This run uses the ASAP7 PDK with modified .lib files. The gates' delay, capacitance and power values were changed, so the results differ from those of the original ASAP7. The other PDK files (.lef, .gds, wire RC) are unchanged.

## config.mk

```make
export PLATFORM = asap7
export DESIGN_NAME = photon_binner
export DESIGN_NICKNAME = d
export VERILOG_FILES = /design/src/rtl/photon_binner.sv
export SDC_FILE = /design/constraint.sdc
export NUM_CORES = 1
export LEC_CHECK = 0
export BC_NLDM_LIB_FILES = /design/modified/asap7sc7p5t_AO_RVT_FF_nldm_211120.lib /design/modified/asap7sc7p5t_INVBUF_RVT_FF_nldm_220122.lib /design/modified/asap7sc7p5t_OA_RVT_FF_nldm_211120.lib /design/modified/asap7sc7p5t_SIMPLE_RVT_FF_nldm_211120.lib /design/modified/asap7sc7p5t_SEQ_RVT_FF_nldm_220123.lib
export BUFFER_PORTS_ARGS = -buffer_cell BUFx2_ASAP7_75t_R
export CAP_MARGIN = 10
export CORE_MARGIN = 1.5
export CORE_UTILIZATION = 55
export CORNER = BC
export CTS_CLUSTER_SIZE = 40
export DETAILED_ROUTE_END_ITERATION = 8
export GPL_ROUTABILITY_DRIVEN = 0
export PLACE_DENSITY = 0.76
export SLEW_MARGIN = 40
export SYNTH_ARGS = -nofsm -noshare
export SYNTH_HDL_FRONTEND = slang
export SYNTH_SLANG_ARGS = --single-unit
```

## constraint.sdc

```tcl
# times in ps, capacitances in fF
create_clock -name clk -period 410 [get_ports clk]
set_clock_uncertainty 15 [all_clocks]
set_input_delay 82 -clock clk [delete_from_list [all_inputs] [get_ports clk]]
set_output_delay 82 -clock clk [all_outputs]
set_load 1 [all_outputs]
```

## src/rtl/photon_binner.sv

```systemverilog
// Photon binner: synchronises the detector pulse train, bins rising edges per
// sample period and sequences correlator clear / run / done for each measurement.
module photon_binner #(
  parameter int unsigned CLR_CYCLES = 512,
  parameter int unsigned PER_W      = 16,
  parameter int unsigned CNT_W      = 32
) (
  input  logic             clk,
  input  logic             rst,
  input  logic             photon,
  input  logic             start,
  input  logic             stop,
  input  logic [PER_W-1:0] period,
  input  logic [CNT_W-1:0] nSamples,
  output logic [7:0]       corrData,
  output logic             corrSig,
  output logic             corrClr,
  output logic             busy,
  output logic             done,
  output logic [15:0]      satCnt
);

  localparam int unsigned CLR_W = (CLR_CYCLES > 1) ? $clog2(CLR_CYCLES) : 1;
  localparam int unsigned BIN_W = 9;

  typedef enum logic [1:0] {IDLE, CLEAR, RUN, DONE} stateE;

  stateE            state;
  stateE            stateNext;
  logic [2:0]       syncQ;
  logic             edgeEv;
  logic [PER_W-1:0] periodEff;
  logic [PER_W-1:0] perLat;
  logic [CNT_W-1:0] nLat;
  logic [PER_W-1:0] perCnt;
  logic [CNT_W-1:0] sampleCnt;
  logic [CLR_W-1:0] clrCnt;
  logic [BIN_W-1:0] bin;
  logic             binOvf;
  logic [BIN_W-1:0] binSum;
  logic             saturated;
  logic             loadRun;
  logic             terminal;
  logic             lastSample;

  // Periods below 2 would leave no room between strobes
  assign periodEff = (period < PER_W'(2)) ? PER_W'(2) : period;

  // Next-state and per-cycle control decisions
  always_comb begin
    stateNext  = state;
    loadRun    = 1'b0;
    terminal   = 1'b0;
    lastSample = 1'b0;
    binSum     = bin + BIN_W'(edgeEv);
    saturated  = binOvf | binSum[BIN_W-1];
    case (state)
      IDLE: begin
        if (start && !stop) begin
          stateNext = CLEAR;
          loadRun   = 1'b1;
        end
      end
      CLEAR: begin
        if (stop) begin
          stateNext = DONE;
        end else if (clrCnt == CLR_W'(CLR_CYCLES - 1)) begin
          stateNext = RUN;
        end
      end
      RUN: begin
        terminal   = (perCnt == perLat - PER_W'(1));
        lastSample = terminal && (nLat != '0) && (sampleCnt + CNT_W'(1) == nLat);
        if (stop || lastSample) begin
          stateNext = DONE;
        end
      end
      DONE: begin
        if (start) begin
          stateNext = CLEAR;
          loadRun   = 1'b1;
        end
      end
      default: stateNext = IDLE;
    endcase
  end

  // State register
  always_ff @(posedge clk) begin
    if (rst) begin
      state <= IDLE;
    end else begin
      state <= stateNext;
    end
  end

  // Input synchroniser and rising-edge detector
  always_ff @(posedge clk) begin
    if (rst) begin
      syncQ  <= '0;
      edgeEv <= 1'b0;
    end else begin
      syncQ  <= {syncQ[1:0], photon};
      edgeEv <= syncQ[1] & ~syncQ[2];
    end
  end

  // Run control outputs and binning datapath
  always_ff @(posedge clk) begin
    if (rst) begin
      corrData  <= '0;
      corrSig   <= 1'b0;
      corrClr   <= 1'b0;
      busy      <= 1'b0;
      done      <= 1'b0;
      satCnt    <= '0;
      perLat    <= '0;
      nLat      <= '0;
      perCnt    <= '0;
      sampleCnt <= '0;
      clrCnt    <= '0;
      bin       <= '0;
      binOvf    <= 1'b0;
    end else begin
      corrSig <= 1'b0;
      corrClr <= (stateNext == CLEAR);
      busy    <= (stateNext == CLEAR) || (stateNext == RUN);
      done    <= (stateNext == DONE);

      if (loadRun) begin
        perLat    <= periodEff;
        nLat      <= nSamples;
        satCnt    <= '0;
        sampleCnt <= '0;
      end

      if (state == CLEAR) begin
        clrCnt <= clrCnt + CLR_W'(1);
      end else begin
        clrCnt <= '0;
      end

      // Outside RUN the bin is discarded so an abort never leaks a partial count
      if (state != RUN) begin
        perCnt <= '0;
        bin    <= '0;
        binOvf <= 1'b0;
      end else if (terminal) begin
        perCnt    <= '0;
        bin       <= '0;
        binOvf    <= 1'b0;
        corrData  <= saturated ? 8'hFF : binSum[7:0];
        corrSig   <= 1'b1;
        sampleCnt <= sampleCnt + CNT_W'(1);
        if (saturated && (satCnt != 16'hFFFF)) begin
          satCnt <= satCnt + 16'd1;
        end
      end else begin
        perCnt <= perCnt + PER_W'(1);
        if (binSum[BIN_W-1]) begin
          bin    <= BIN_W'(255);
          binOvf <= 1'b1;
        end else begin
          bin <= binSum;
        end
      end
    end
  end

endmodule
```

## asap7_excerpts/config.mk

```make
# Excerpt of asap7/config.mk
# A value set with ?= is a default, which the design's own settings replace.
export DONT_USE_CELLS          = *x1p*_ASAP7* *xp*_ASAP7*
export DONT_USE_CELLS          += SDF* ICG*
export IO_PLACER_H             ?= M4
export IO_PLACER_V             ?= M5
export MIN_ROUTING_LAYER       ?= M2
export MIN_CLK_ROUTING_LAYER   ?= M4
export MAX_ROUTING_LAYER       ?= M7
```

## asap7_excerpts/tech.lef

```lef
# Excerpt of asap7/lef/asap7_tech_1x_201209.lef
LAYER M1
  TYPE ROUTING ;
  DIRECTION VERTICAL ;
  PITCH 0.036 ;
  WIDTH 0.018 ;
END M1
LAYER M2
  TYPE ROUTING ;
  DIRECTION HORIZONTAL ;
  WIDTH 0.018 ;
  PITCH 0.045 0.036 ;
END M2
LAYER M3
  TYPE ROUTING ;
  DIRECTION VERTICAL ;
  PITCH 0.036 ;
  WIDTH 0.018 ;
END M3
LAYER M4
  TYPE ROUTING ;
  DIRECTION HORIZONTAL ;
  PITCH 0.048 ;
  WIDTH 0.024 ;
END M4
LAYER M5
  TYPE ROUTING ;
  DIRECTION VERTICAL ;
  PITCH 0.048 ;
  WIDTH 0.024 ;
END M5
LAYER M6
  TYPE ROUTING ;
  DIRECTION HORIZONTAL ;
  PITCH 0.064 ;
  WIDTH 0.032 ;
END M6
LAYER M7
  TYPE ROUTING ;
  DIRECTION VERTICAL ;
  PITCH 0.064 ;
  WIDTH 0.032 ;
  TYPE ROUTING ;
  DIRECTION VERTICAL ;
END M7
# Excerpt of asap7/lef/asap7sc7p5t_28_R_1x_220121a.lef
SITE asap7sc7p5t
  CLASS CORE ;
  SIZE 0.054 BY 0.270 ;
END asap7sc7p5t
```

## asap7_excerpts/setRC.tcl

```tcl
# Excerpt of asap7/setRC.tcl
# kohm/um and fF/um, for estimates until the routed wires are extracted.
set_layer_rc -layer M2 -resistance 4.62311E-02 -capacitance 1.84542E-01
set_layer_rc -layer M3 -resistance 3.63251E-02 -capacitance 1.53955E-01
set_layer_rc -layer M4 -resistance 2.03083E-02 -capacitance 1.89434E-01
set_layer_rc -layer M5 -resistance 1.93005E-02 -capacitance 1.71593E-01
set_layer_rc -layer M6 -resistance 1.18619E-02 -capacitance 1.76146E-01
set_layer_rc -layer M7 -resistance 1.25311E-02 -capacitance 1.47030E-01
set_wire_rc -signal -resistance 3.23151E-02 -capacitance 1.73323E-01
set_wire_rc -clock -resistance 5.13971E-02 -capacitance 1.44549E-01
```

## asap7_excerpts/modified/cells.lib

```liberty
/* modified .lib (not the original values) */
/* Excerpt of the modified library that the flow read. It holds, for a selection of cell families,
   the type with the most total area after synthesis. Some cells of the worst setup path after
   synthesis are included. Delay tables are given for some arcs of that path, cut to the rows and
   columns near its slews and loads. The other tables are samples, cut to their first index points.
   Units and nominal conditions, the same in each file, are given once. Other cells, attributes and
   tables are omitted. */
/* /design/modified/asap7sc7p5t_AO_RVT_FF_nldm_211120.lib (modified) */
library (asap7sc7p5t_AO_RVT_FF_nldm_211120) {
  delay_model : table_lookup;
  capacitive_load_unit (1,ff);
  leakage_power_unit : "1pW";
  time_unit : "1ps";
  voltage_unit : "1V";
  input_threshold_pct_fall : 50;
  input_threshold_pct_rise : 50;
  nom_voltage : 0.77;
  output_threshold_pct_fall : 50;
  output_threshold_pct_rise : 50;
  slew_lower_threshold_pct_fall : 10;
  slew_lower_threshold_pct_rise : 10;
  slew_upper_threshold_pct_fall : 90;
  slew_upper_threshold_pct_rise : 90;
  lu_table_template (delay_template_7x7_x1) {
    variable_1 : input_net_transition;
    variable_2 : total_output_net_capacitance;
  }
  cell (AOI21x1_ASAP7_75t_R) {
    area : 0.11664;
    leakage_power () {
      value : 62.2103;
    }
    pin (Y) {
      direction : output;
      function : "(!A1 * !B) + (!A2 * !B)";
      max_capacitance : 23.04;
      timing () {
        related_pin : "A1";
        timing_sense : negative_unate;
        timing_type : combinational;
        cell_rise (delay_template_7x7_x1) {
          index_1 ("5, 10, 20");
          index_2 ("0.36, 0.72");
          values ( \
            "4.23738, 4.9731", \
            "4.90493, 5.72283", \
            "5.81824, 6.76002" \
          );
        }
      }
    }
    pin (A1) {
      direction : input;
      capacitance : 1.04142;
    }
    pin (A2) {
      direction : input;
      capacitance : 0.915407;
    }
    pin (B) {
      direction : input;
      capacitance : 1.04296;
    }
  }
}
/* /design/modified/asap7sc7p5t_INVBUF_RVT_FF_nldm_220122.lib (modified) */
library (asap7sc7p5t_INVBUF_RVT_FF_nldm_211120) {
  lu_table_template (delay_template_7x7_x1) {
    variable_1 : input_net_transition;
    variable_2 : total_output_net_capacitance;
  }
  cell (BUFx2_ASAP7_75t_R) {
    area : 0.0729;
    leakage_power () {
      value : 92.1973;
    }
    pin (Y) {
      direction : output;
      function : "A";
      max_capacitance : 92.16;
      timing () {
        related_pin : "A";
        timing_sense : positive_unate;
        timing_type : combinational;
        cell_fall (delay_template_7x7_x1) {
          index_1 ("5, 10, 20");
          index_2 ("5.76, 11.52, 23.04");
          values ( \
            "16.3136, 22.1449, 33.4502", \
            "17.6663, 23.4958, 34.8136", \
            "20.3014, 26.0954, 37.407" \
          );
        }
      }
    }
    pin (A) {
      direction : input;
      capacitance : 0.525108;
    }
  }
  cell (INVx1_ASAP7_75t_R) {
    area : 0.04374;
    leakage_power () {
      value : 25.7668;
    }
    pin (Y) {
      direction : output;
      function : "!A";
      max_capacitance : 46.08;
      timing () {
        related_pin : "A";
        timing_sense : negative_unate;
        timing_type : combinational;
        cell_rise (delay_template_7x7_x1) {
          index_1 ("5, 10, 20");
          index_2 ("0.72, 1.44, 2.88");
          values ( \
            "3.4492, 4.76071, 7.32886", \
            "4.43076, 5.87751, 8.43409", \
            "5.81985, 7.74158, 10.7698" \
          );
        }
      }
    }
    pin (A) {
      direction : input;
      capacitance : 0.64953;
    }
  }
}
/* /design/modified/asap7sc7p5t_OA_RVT_FF_nldm_211120.lib (modified) */
library (asap7sc7p5t_OA_RVT_FF_nldm_211120) {
  lu_table_template (delay_template_7x7_x1) {
    variable_1 : input_net_transition;
    variable_2 : total_output_net_capacitance;
  }
  cell (OA211x2_ASAP7_75t_R) {
    area : 0.11664;
    leakage_power () {
      value : 94.4882;
    }
    pin (Y) {
      direction : output;
      function : "(A1 * B * C) + (A2 * B * C)";
      max_capacitance : 92.16;
      timing () {
        related_pin : "A1";
        timing_sense : positive_unate;
        timing_type : combinational;
        cell_rise (delay_template_7x7_x1) {
          index_1 ("5, 10");
          index_2 ("1.44, 2.88, 5.76");
          values ( \
            "16.4551, 18.907, 22.9565", \
            "17.6619, 20.0324, 24.1013" \
          );
        }
      }
    }
    pin (A1) {
      direction : input;
      capacitance : 0.395051;
    }
    pin (A2) {
      direction : input;
      capacitance : 0.416406;
    }
    pin (B) {
      direction : input;
      capacitance : 0.319022;
    }
    pin (C) {
      direction : input;
      capacitance : 0.326501;
    }
  }
}
/* /design/modified/asap7sc7p5t_SIMPLE_RVT_FF_nldm_211120.lib (modified) */
library (asap7sc7p5t_SIMPLE_RVT_FF_nldm_250407) {
  lu_table_template (delay_template_7x7) {
    variable_1 : input_net_transition;
    variable_2 : total_output_net_capacitance;
  }
  power_lut_template (power_template_7x7) {
    variable_1 : input_transition_time;
    variable_2 : total_output_net_capacitance;
  }
  cell (AND3x1_ASAP7_75t_R) {
    area : 0.08748;
    cell_leakage_power : 43.2031;
    leakage_power () {
      value : 43.2031;
    }
    pin (Y) {
      direction : output;
      function : "(A * B * C)";
      max_capacitance : 46.08;
    }
    pin (A) {
      direction : input;
      capacitance : 0.659855;
    }
    pin (B) {
      direction : input;
      capacitance : 0.618571;
    }
    pin (C) {
      direction : input;
      capacitance : 0.651871;
    }
  }
  cell (AND5x1_ASAP7_75t_R) {
    area : 0.11664;
    pin (Y) {
      direction : output;
      function : "(A * B * C * D * E)";
      max_capacitance : 368.64;
      timing () {
        related_pin : "B";
        timing_sense : positive_unate;
        timing_type : combinational;
        cell_rise (delay_template_7x7) {
          index_1 ("5, 10");
          index_2 ("5.76, 11.52, 23.04");
          values ( \
            "36.0467, 50.2316, 77.3479", \
            "36.9167, 51.0864, 78.1963" \
          );
        }
      }
    }
    pin (A) {
      direction : input;
      capacitance : 0.571439;
    }
    pin (B) {
      direction : input;
      capacitance : 0.526249;
    }
    pin (C) {
      direction : input;
      capacitance : 0.524822;
    }
    pin (D) {
      direction : input;
      capacitance : 0.524497;
    }
    pin (E) {
      direction : input;
      capacitance : 0.566009;
    }
  }
  cell (NAND2x1_ASAP7_75t_R) {
    area : 0.08748;
    cell_leakage_power : 85.4367;
    leakage_power () {
      value : 85.4367;
    }
    pin (Y) {
      direction : output;
      function : "(!A) + (!B)";
      max_capacitance : 46.08;
      timing () {
        related_pin : "A";
        timing_sense : negative_unate;
        timing_type : combinational;
        cell_rise (delay_template_7x7) {
          index_1 ("5, 10");
          index_2 ("0.72, 1.44");
          values ( \
            "4.18767, 5.26889", \
            "5.07275, 6.16043" \
          );
        }
      }
      internal_power () {
        related_pin : "B";
        rise_power (power_template_7x7) {
          index_1 ("5, 10, 20");
          index_2 ("0.72, 1.44");
          values ( \
            "0.347049, 0.379437", \
            "0.316529, 0.344629", \
            "0.30574, 0.32255" \
          );
        }
      }
    }
    pin (A) {
      direction : input;
      capacitance : 1.07898;
    }
    pin (B) {
      direction : input;
      capacitance : 1.08055;
    }
  }
  cell (NOR2x1_ASAP7_75t_R) {
    area : 0.08748;
    cell_leakage_power : 51.8364;
    leakage_power () {
      value : 51.8364;
    }
    pin (Y) {
      direction : output;
      function : "(!A * !B)";
      max_capacitance : 46.08;
      timing () {
        related_pin : "A";
        timing_sense : negative_unate;
        timing_type : combinational;
        cell_rise (delay_template_7x7) {
          index_1 ("5, 10, 20");
          index_2 ("0.72, 1.44");
          values ( \
            "3.98137, 5.08985", \
            "4.69651, 5.84037", \
            "5.61784, 6.98163" \
          );
        }
      }
    }
    pin (A) {
      direction : input;
      capacitance : 0.827974;
    }
    pin (B) {
      direction : input;
      capacitance : 0.839184;
    }
  }
  cell (OR3x1_ASAP7_75t_R) {
    area : 0.08748;
    cell_leakage_power : 48.0524;
    leakage_power () {
      value : 48.0524;
    }
    pin (Y) {
      direction : output;
      function : "(A) + (B) + (C)";
      max_capacitance : 46.08;
    }
    pin (A) {
      direction : input;
      capacitance : 0.660232;
    }
    pin (B) {
      direction : input;
      capacitance : 0.619319;
    }
    pin (C) {
      direction : input;
      capacitance : 0.652731;
    }
  }
  cell (OR4x1_ASAP7_75t_R) {
    area : 0.10206;
    pin (Y) {
      direction : output;
      function : "(A) + (B) + (C) + (D)";
      max_capacitance : 46.08;
      timing () {
        related_pin : "C";
        timing_sense : positive_unate;
        timing_type : combinational;
        cell_fall (delay_template_7x7) {
          index_1 ("10, 20");
          index_2 ("1.44, 2.88, 5.76");
          values ( \
            "27.9103, 32.4787, 40.1632", \
            "29.6208, 34.1895, 41.8767" \
          );
        }
      }
    }
    pin (A) {
      direction : input;
      capacitance : 0.663499;
    }
    pin (B) {
      direction : input;
      capacitance : 0.619781;
    }
    pin (C) {
      direction : input;
      capacitance : 0.618457;
    }
    pin (D) {
      direction : input;
      capacitance : 0.636747;
    }
  }
  cell (XNOR2x2_ASAP7_75t_R) {
    area : 0.16038;
    cell_leakage_power : 152.821;
    leakage_power () {
      value : 152.821;
    }
    pin (Y) {
      direction : output;
      function : "(A * B) + (!A * !B)";
      max_capacitance : 92.16;
      timing () {
        related_pin : "A";
        timing_sense : non_unate;
        timing_type : combinational;
        cell_rise (delay_template_7x7) {
          index_1 ("10, 20");
          index_2 ("1.44, 2.88");
          values ( \
            "20.5773, 22.7137", \
            "22.4781, 24.6118" \
          );
        }
      }
      internal_power () {
        related_pin : "B";
        rise_power (power_template_7x7) {
          index_1 ("5, 10, 20");
          index_2 ("1.44, 2.88, 5.76");
          values ( \
            "1.05063, 1.06721, 1.08128", \
            "1.0406, 1.05618, 1.07112", \
            "1.03451, 1.05041, 1.06548" \
          );
        }
      }
    }
    pin (A) {
      direction : input;
      capacitance : 0.833325;
    }
    pin (B) {
      direction : input;
      capacitance : 0.781042;
    }
  }
}
/* /design/modified/asap7sc7p5t_SEQ_RVT_FF_nldm_220123.lib (modified) */
library (asap7sc7p5t_SEQ_RVT_FF_nldm_220123) {
  lu_table_template (delay_template_7x7) {
    variable_1 : input_net_transition;
    variable_2 : total_output_net_capacitance;
  }
  power_lut_template (passive_power_template_7x1) {
    variable_1 : input_transition_time;
  }
  cell (DFFHQNx1_ASAP7_75t_R) {
    area : 0.2916;
    leakage_power () {
      value : 155.219;
    }
    pin (QN) {
      direction : output;
      function : "IQN";
      max_capacitance : 46.08;
      timing () {
        related_pin : "CLK";
        timing_sense : non_unate;
        timing_type : rising_edge;
        cell_fall (delay_template_7x7) {
          index_1 ("5, 10");
          index_2 ("1.44, 2.88, 5.76");
          values ( \
            "25.0523, 29.0958, 35.2978", \
            "26.122, 30.1665, 36.3678" \
          );
        }
      }
    }
    pin (CLK) {
      direction : input;
      capacitance : 0.407168;
      internal_power () {
        when : "(!D * !QN)";
        fall_power (passive_power_template_7x1) {
          index_1 ("5, 10, 20");
          values ( \
            "0.854027, 0.847134, 0.840998" \
          );
        }
      }
    }
    pin (D) {
      direction : input;
      capacitance : 0.484653;
    }
    ff (IQN,IQNN) {
      clocked_on : "CLK";
      next_state : "!D";
    }
  }
}
```

Results with the modified .lib:
## Cells and area after synthesis, for the excerpt's cell types

Instances and area:

| cell | number | area (um^2) |
|---|---|---|
| DFFHQNx1 | 148 | 43.157 |
| NAND2x1 | 97 | 8.486 |
| XNOR2x2 | 47 | 7.538 |
| BUFx2 | 98 | 7.144 |
| OA211x2 | 51 | 5.949 |
| OR3x1 | 63 | 5.511 |
| AND3x1 | 51 | 4.461 |
| AOI21x1 | 37 | 4.316 |
| OR4x1 | 35 | 3.572 |
| INVx1 | 71 | 3.106 |
| NOR2x1 | 28 | 2.449 |
| AND5x1 | 12 | 1.400 |
| types not in the excerpt (23) | 248 | 27.833 |
| total | 986 | 124.921 |

## Worst setup path after synthesis, arc by arc

Ideal clock, no wire load.

| launch | value |
|---|---|
| kind | register -> register |
| clock arrival at the launching flip-flop | 0.0 ps |

Arc by arc:

| cell | arc | edges | input slew (ps) | fanout | load (fF) | cell delay (ps) |
|---|---|---|---|---|---|---|
| DFFHQNx1 | CLK->QN | rise->fall | 0.0 | 5 | 3.55 | 29.5 |
| OR4x1 | D->Y | fall->fall | 19.5 | 1 | 0.52 | 26.1 |
| BUFx2 | A->Y | fall->fall | 8.7 | 8 | 6.29 | 17.8 |
| OR4x1 | D->Y | fall->fall | 15.6 | 4 | 2.37 | 32.0 |
| BUFx2 | A->Y | fall->fall | 17.9 | 10 | 7.28 | 21.3 |
| OR4x1 | C->Y | fall->fall | 17.7 | 3 | 2.02 | 31.1 |
| XNOR2x2 | A->Y | fall->rise | 16.1 | 1 | 0.64 | 20.5 |
| AND4x1 | D->Y | rise->rise | 6.2 | 1 | 0.53 | 18.6 |
| AND5x1 | B->Y | rise->rise | 8.2 | 1 | 0.64 | 24.0 |
| AND4x1 | D->Y | rise->rise | 10.6 | 2 | 1.57 | 22.7 |
| OR2x2 | B->Y | rise->rise | 13.9 | 4 | 2.33 | 17.0 |
| AND3x2 | C->Y | rise->rise | 10.1 | 1 | 0.48 | 17.5 |

| end of the path | value |
|---|---|
| arrival | 278.2 ps |
| data required time | 384.5 ps |
| path slack | 106.3 ps |

Results with the modified .lib:
==> impl_metrics.ini <==
[status]
status = complete, no violations

[timing]
fin_setup_tns_ps = 0
worstMarginPinSlew_ps = 103.0
rsz0062_at_grt = false
finalSetupViolCount = 0
slew_headroom = 0.6782
hold_viol = 0
post-route-min-period_ps = 332.8
final_max_slew_viol_count = 0
post-route-period-util = 0.8117
max_clock_freq_mhz = 3005

[final_layout]
layout_commonest_cell = DFFHQNx1
area_growth_pct = 6.140
nNetsFinal = 1045
fin_area_um2 = 132.6
diodes = 0
drive_above_1_share = 0.3234
layout_common_cells = DFFHQNx1 (148), NAND2x1 (97), BUFx2 (80)

[routing]
vias = 8707
detail-route-antenna-nets = 0
drc = 0
routedWlPerCell_um = 2.190
drt-initial-drc-count = 236
dr.pass1.iters = 4
totalWireLength_mm = 2.442
drt-vias-per-instance = 7.809

[floorplan]
die_h_um = 18.07
die_area_um2 = 326.5
start_util = 0.5604
die_w_um = 18.07
rows = 55
core_um2 = 222.9
io-pin-count = 81

[power]
p_sw_frac = 0.2355
p_switching_uw = 328.0
leakage_nw = 78.22
sequentialPowerShare = 0.495
irDropWorstVdd_mv = 3.754
cellPowerDensity_nw_per_um2 = 10500
pwr-share-comb = 0.143
p_clk_frac = 0.362
internal_power_mw = 1.064

[clock_tree]
clk_pin_slew_ps = 12
cts_made_buffers = 17
clk_latency_ps = 51
cts.sinks = 148
cts_setup_buffers = 0
cts_root_buffer = BUFx4
cts_tree = done
cts-hold-fix-buffers = 0
post_cts_resized = 0
htreeDepth = 4
cts_buffer_depth = 2

[placed_design]
placed_cell_area_um2 = 127.1
hpwlAfterDp_mm = 1.774
portBuffers = 80

[yosys]
yosysUniqueCellTypes = 35
syn_inst = 986
ys_ff_latch = 148
synthesis.nets = 1039
avgSynthCellArea_um2 = 0.1267
syn_area_um2 = 124.9
yosysSeqAreaShare = 0.3455
synth_warnings = 1
ys_async_sr_fraction = 0
ys.flop_type = DFFHQNx1

[worst_setup_path]
reg2reg_from = perLat[1]$_SDFFE_PP0P_
cp.arrival_ps = 358
cp-start-kind = register
worstPathRequired_ps = 435
startpoint = perLat[1]$_SDFFE_PP0P_
reg2reg_slack_ps = 77
reg2reg_depth = 10
r2r-end = sampleCnt[14]$_SDFF_PP0_
criticalPathCategory = register to register
end_kind = register
path_max_fanout = 25

[grt]
grt_max_degree = 67
grt_pass1_vias = 7957
grt_usage = 0.08991
grt_first_pass_wirelength_mm = 3.864
gr-total-overflow = 0

[min_path]
whs_endpoint = syncQ[1]$_SDFF_PP0_
holdPathStages = 1
hold_class = register to register
hp-start = syncQ[0]$_SDFF_PP0_

[job]
max-cap-violations = 0
[cells in the mapped netlist, types with 27 or more instances]
| library cell | count | area [µm²] |
|---|---|---|
| AND2x2 | 33 | 2.887 |
| NOR2x1 | 28 | 2.449 |
| AO21x1 | 48 | 4.199 |
| AND4x1 | 27 | 2.756 |
| OA211x2 | 51 | 5.949 |
| AND3x1 | 51 | 4.461 |
| DFFHQNx1 | 148 | 43.16 |
| BUFx2 | 98 | 7.144 |
| OR3x1 | 63 | 5.511 |
| NAND2x1 | 97 | 8.486 |
| OR4x1 | 35 | 3.572 |
| XNOR2x2 | 47 | 7.538 |
| AOI21x1 | 37 | 4.316 |
| INVx1 | 71 | 3.106 |
[worst max-delay path: stages (launching register included)]
cell and delay, ps:
DFFHQNx1 36, AND5x1 53, AND3x1 23, XNOR2x2 22
AND5x1 23, AND5x1 38, AND2x2 47, BUFx3 27
NAND2x1 5, OR2x2 17, AOI21x1 5
[layer usage]
layer | global-route usage | share of wire | routed length, µm
M7 | 0 | 0 | 0
M6 | 0 | 0 | 0
M5 | 0.02388 | 0.033 | 80
M4 | 0.02689 | 0.087 | 213
M3 | 0.1751 | 0.48 | 1180
M2 | 0.2127 | 0.40 | 968
[cell type report]
cell class	instances	area (µm²)
Fill cell	1188	90.34
Timing Repair Buffer	88	6.532
Multi-Input combinational cell	666	71.14
Clock inverter	14	1.852
Sequential cell	148	43.16
Clock buffer	18	3.601
Inverter	71	3.106
Tap cell	110	3.208
[stage by stage]
step	total power [mW]	cells	setup WS (ps)	util	hold slack (ps)
3_3_place_gp	0.9033	1083	84.24	0.5703	5.371
2_1_floorplan	0.8915	986	106.3	-	5.160
3_5_place_dp	0.9046	1083	82.36	0.5703	5.404
6_report	1.392	1115	77.22	0.5948	5.471
4_1_cts	1.395	1115	81.59	0.5948	5.606
5_1_grt	1.419	1115	72.89	0.5948	5.845
[cell families (layout without fill, tap and decap cells)]
family / after synthesis / count (layout) / synth area share
compound gates: 196 / 196 / 0.1762
xor+xnor: 71 / 71 / 0.09127
simple gates: 399 / 399 / 0.3019
buf+inv: 172 / 191 / 0.08508
flops: 148 / 148 / 0.3455
[worst max-delay path by stage]
| stage | to | slack, ps | depth (start not counted) |
|---|---|---|---|
| after floorplan | done$_SDFF_PP0_ | 106 | 11 |
| after global placement | done$_SDFF_PP0_ | 84 | 10 |
| after detailed placement | done$_SDFF_PP0_ | 82 | 10 |
| after CTS | done$_SDFF_PP0_ | 82 | 10 |
| after global routing | done$_SDFF_PP0_ | 73 | 10 |
| final | sampleCnt[14]$_SDFF_PP0_ | 77 | 10 |
[state kept, by name, indices dropped and copies added, names as in the netlist, 2 cells and up]
signal / cells
perCnt: 16
satCnt: 16
perLat: 16
sampleCnt: 32
clrCnt: 9
syncQ: 3
corrData: 8
state: 2
nLat: 32
bin: 8
[power by group through the flow]
stage | clock network [mW] | logic [mW] | registers [mW]
3_3_place_gp | 0 | 0.197 | 0.707
5_1_grt | 0.523 | 0.207 | 0.690
6_report | 0.505 | 0.199 | 0.689
2_1_floorplan | 0 | 0.190 | 0.701
4_1_cts | 0.507 | 0.199 | 0.690
3_5_place_dp | 0 | 0.198 | 0.707
Power figures use the tool's default switching activity.
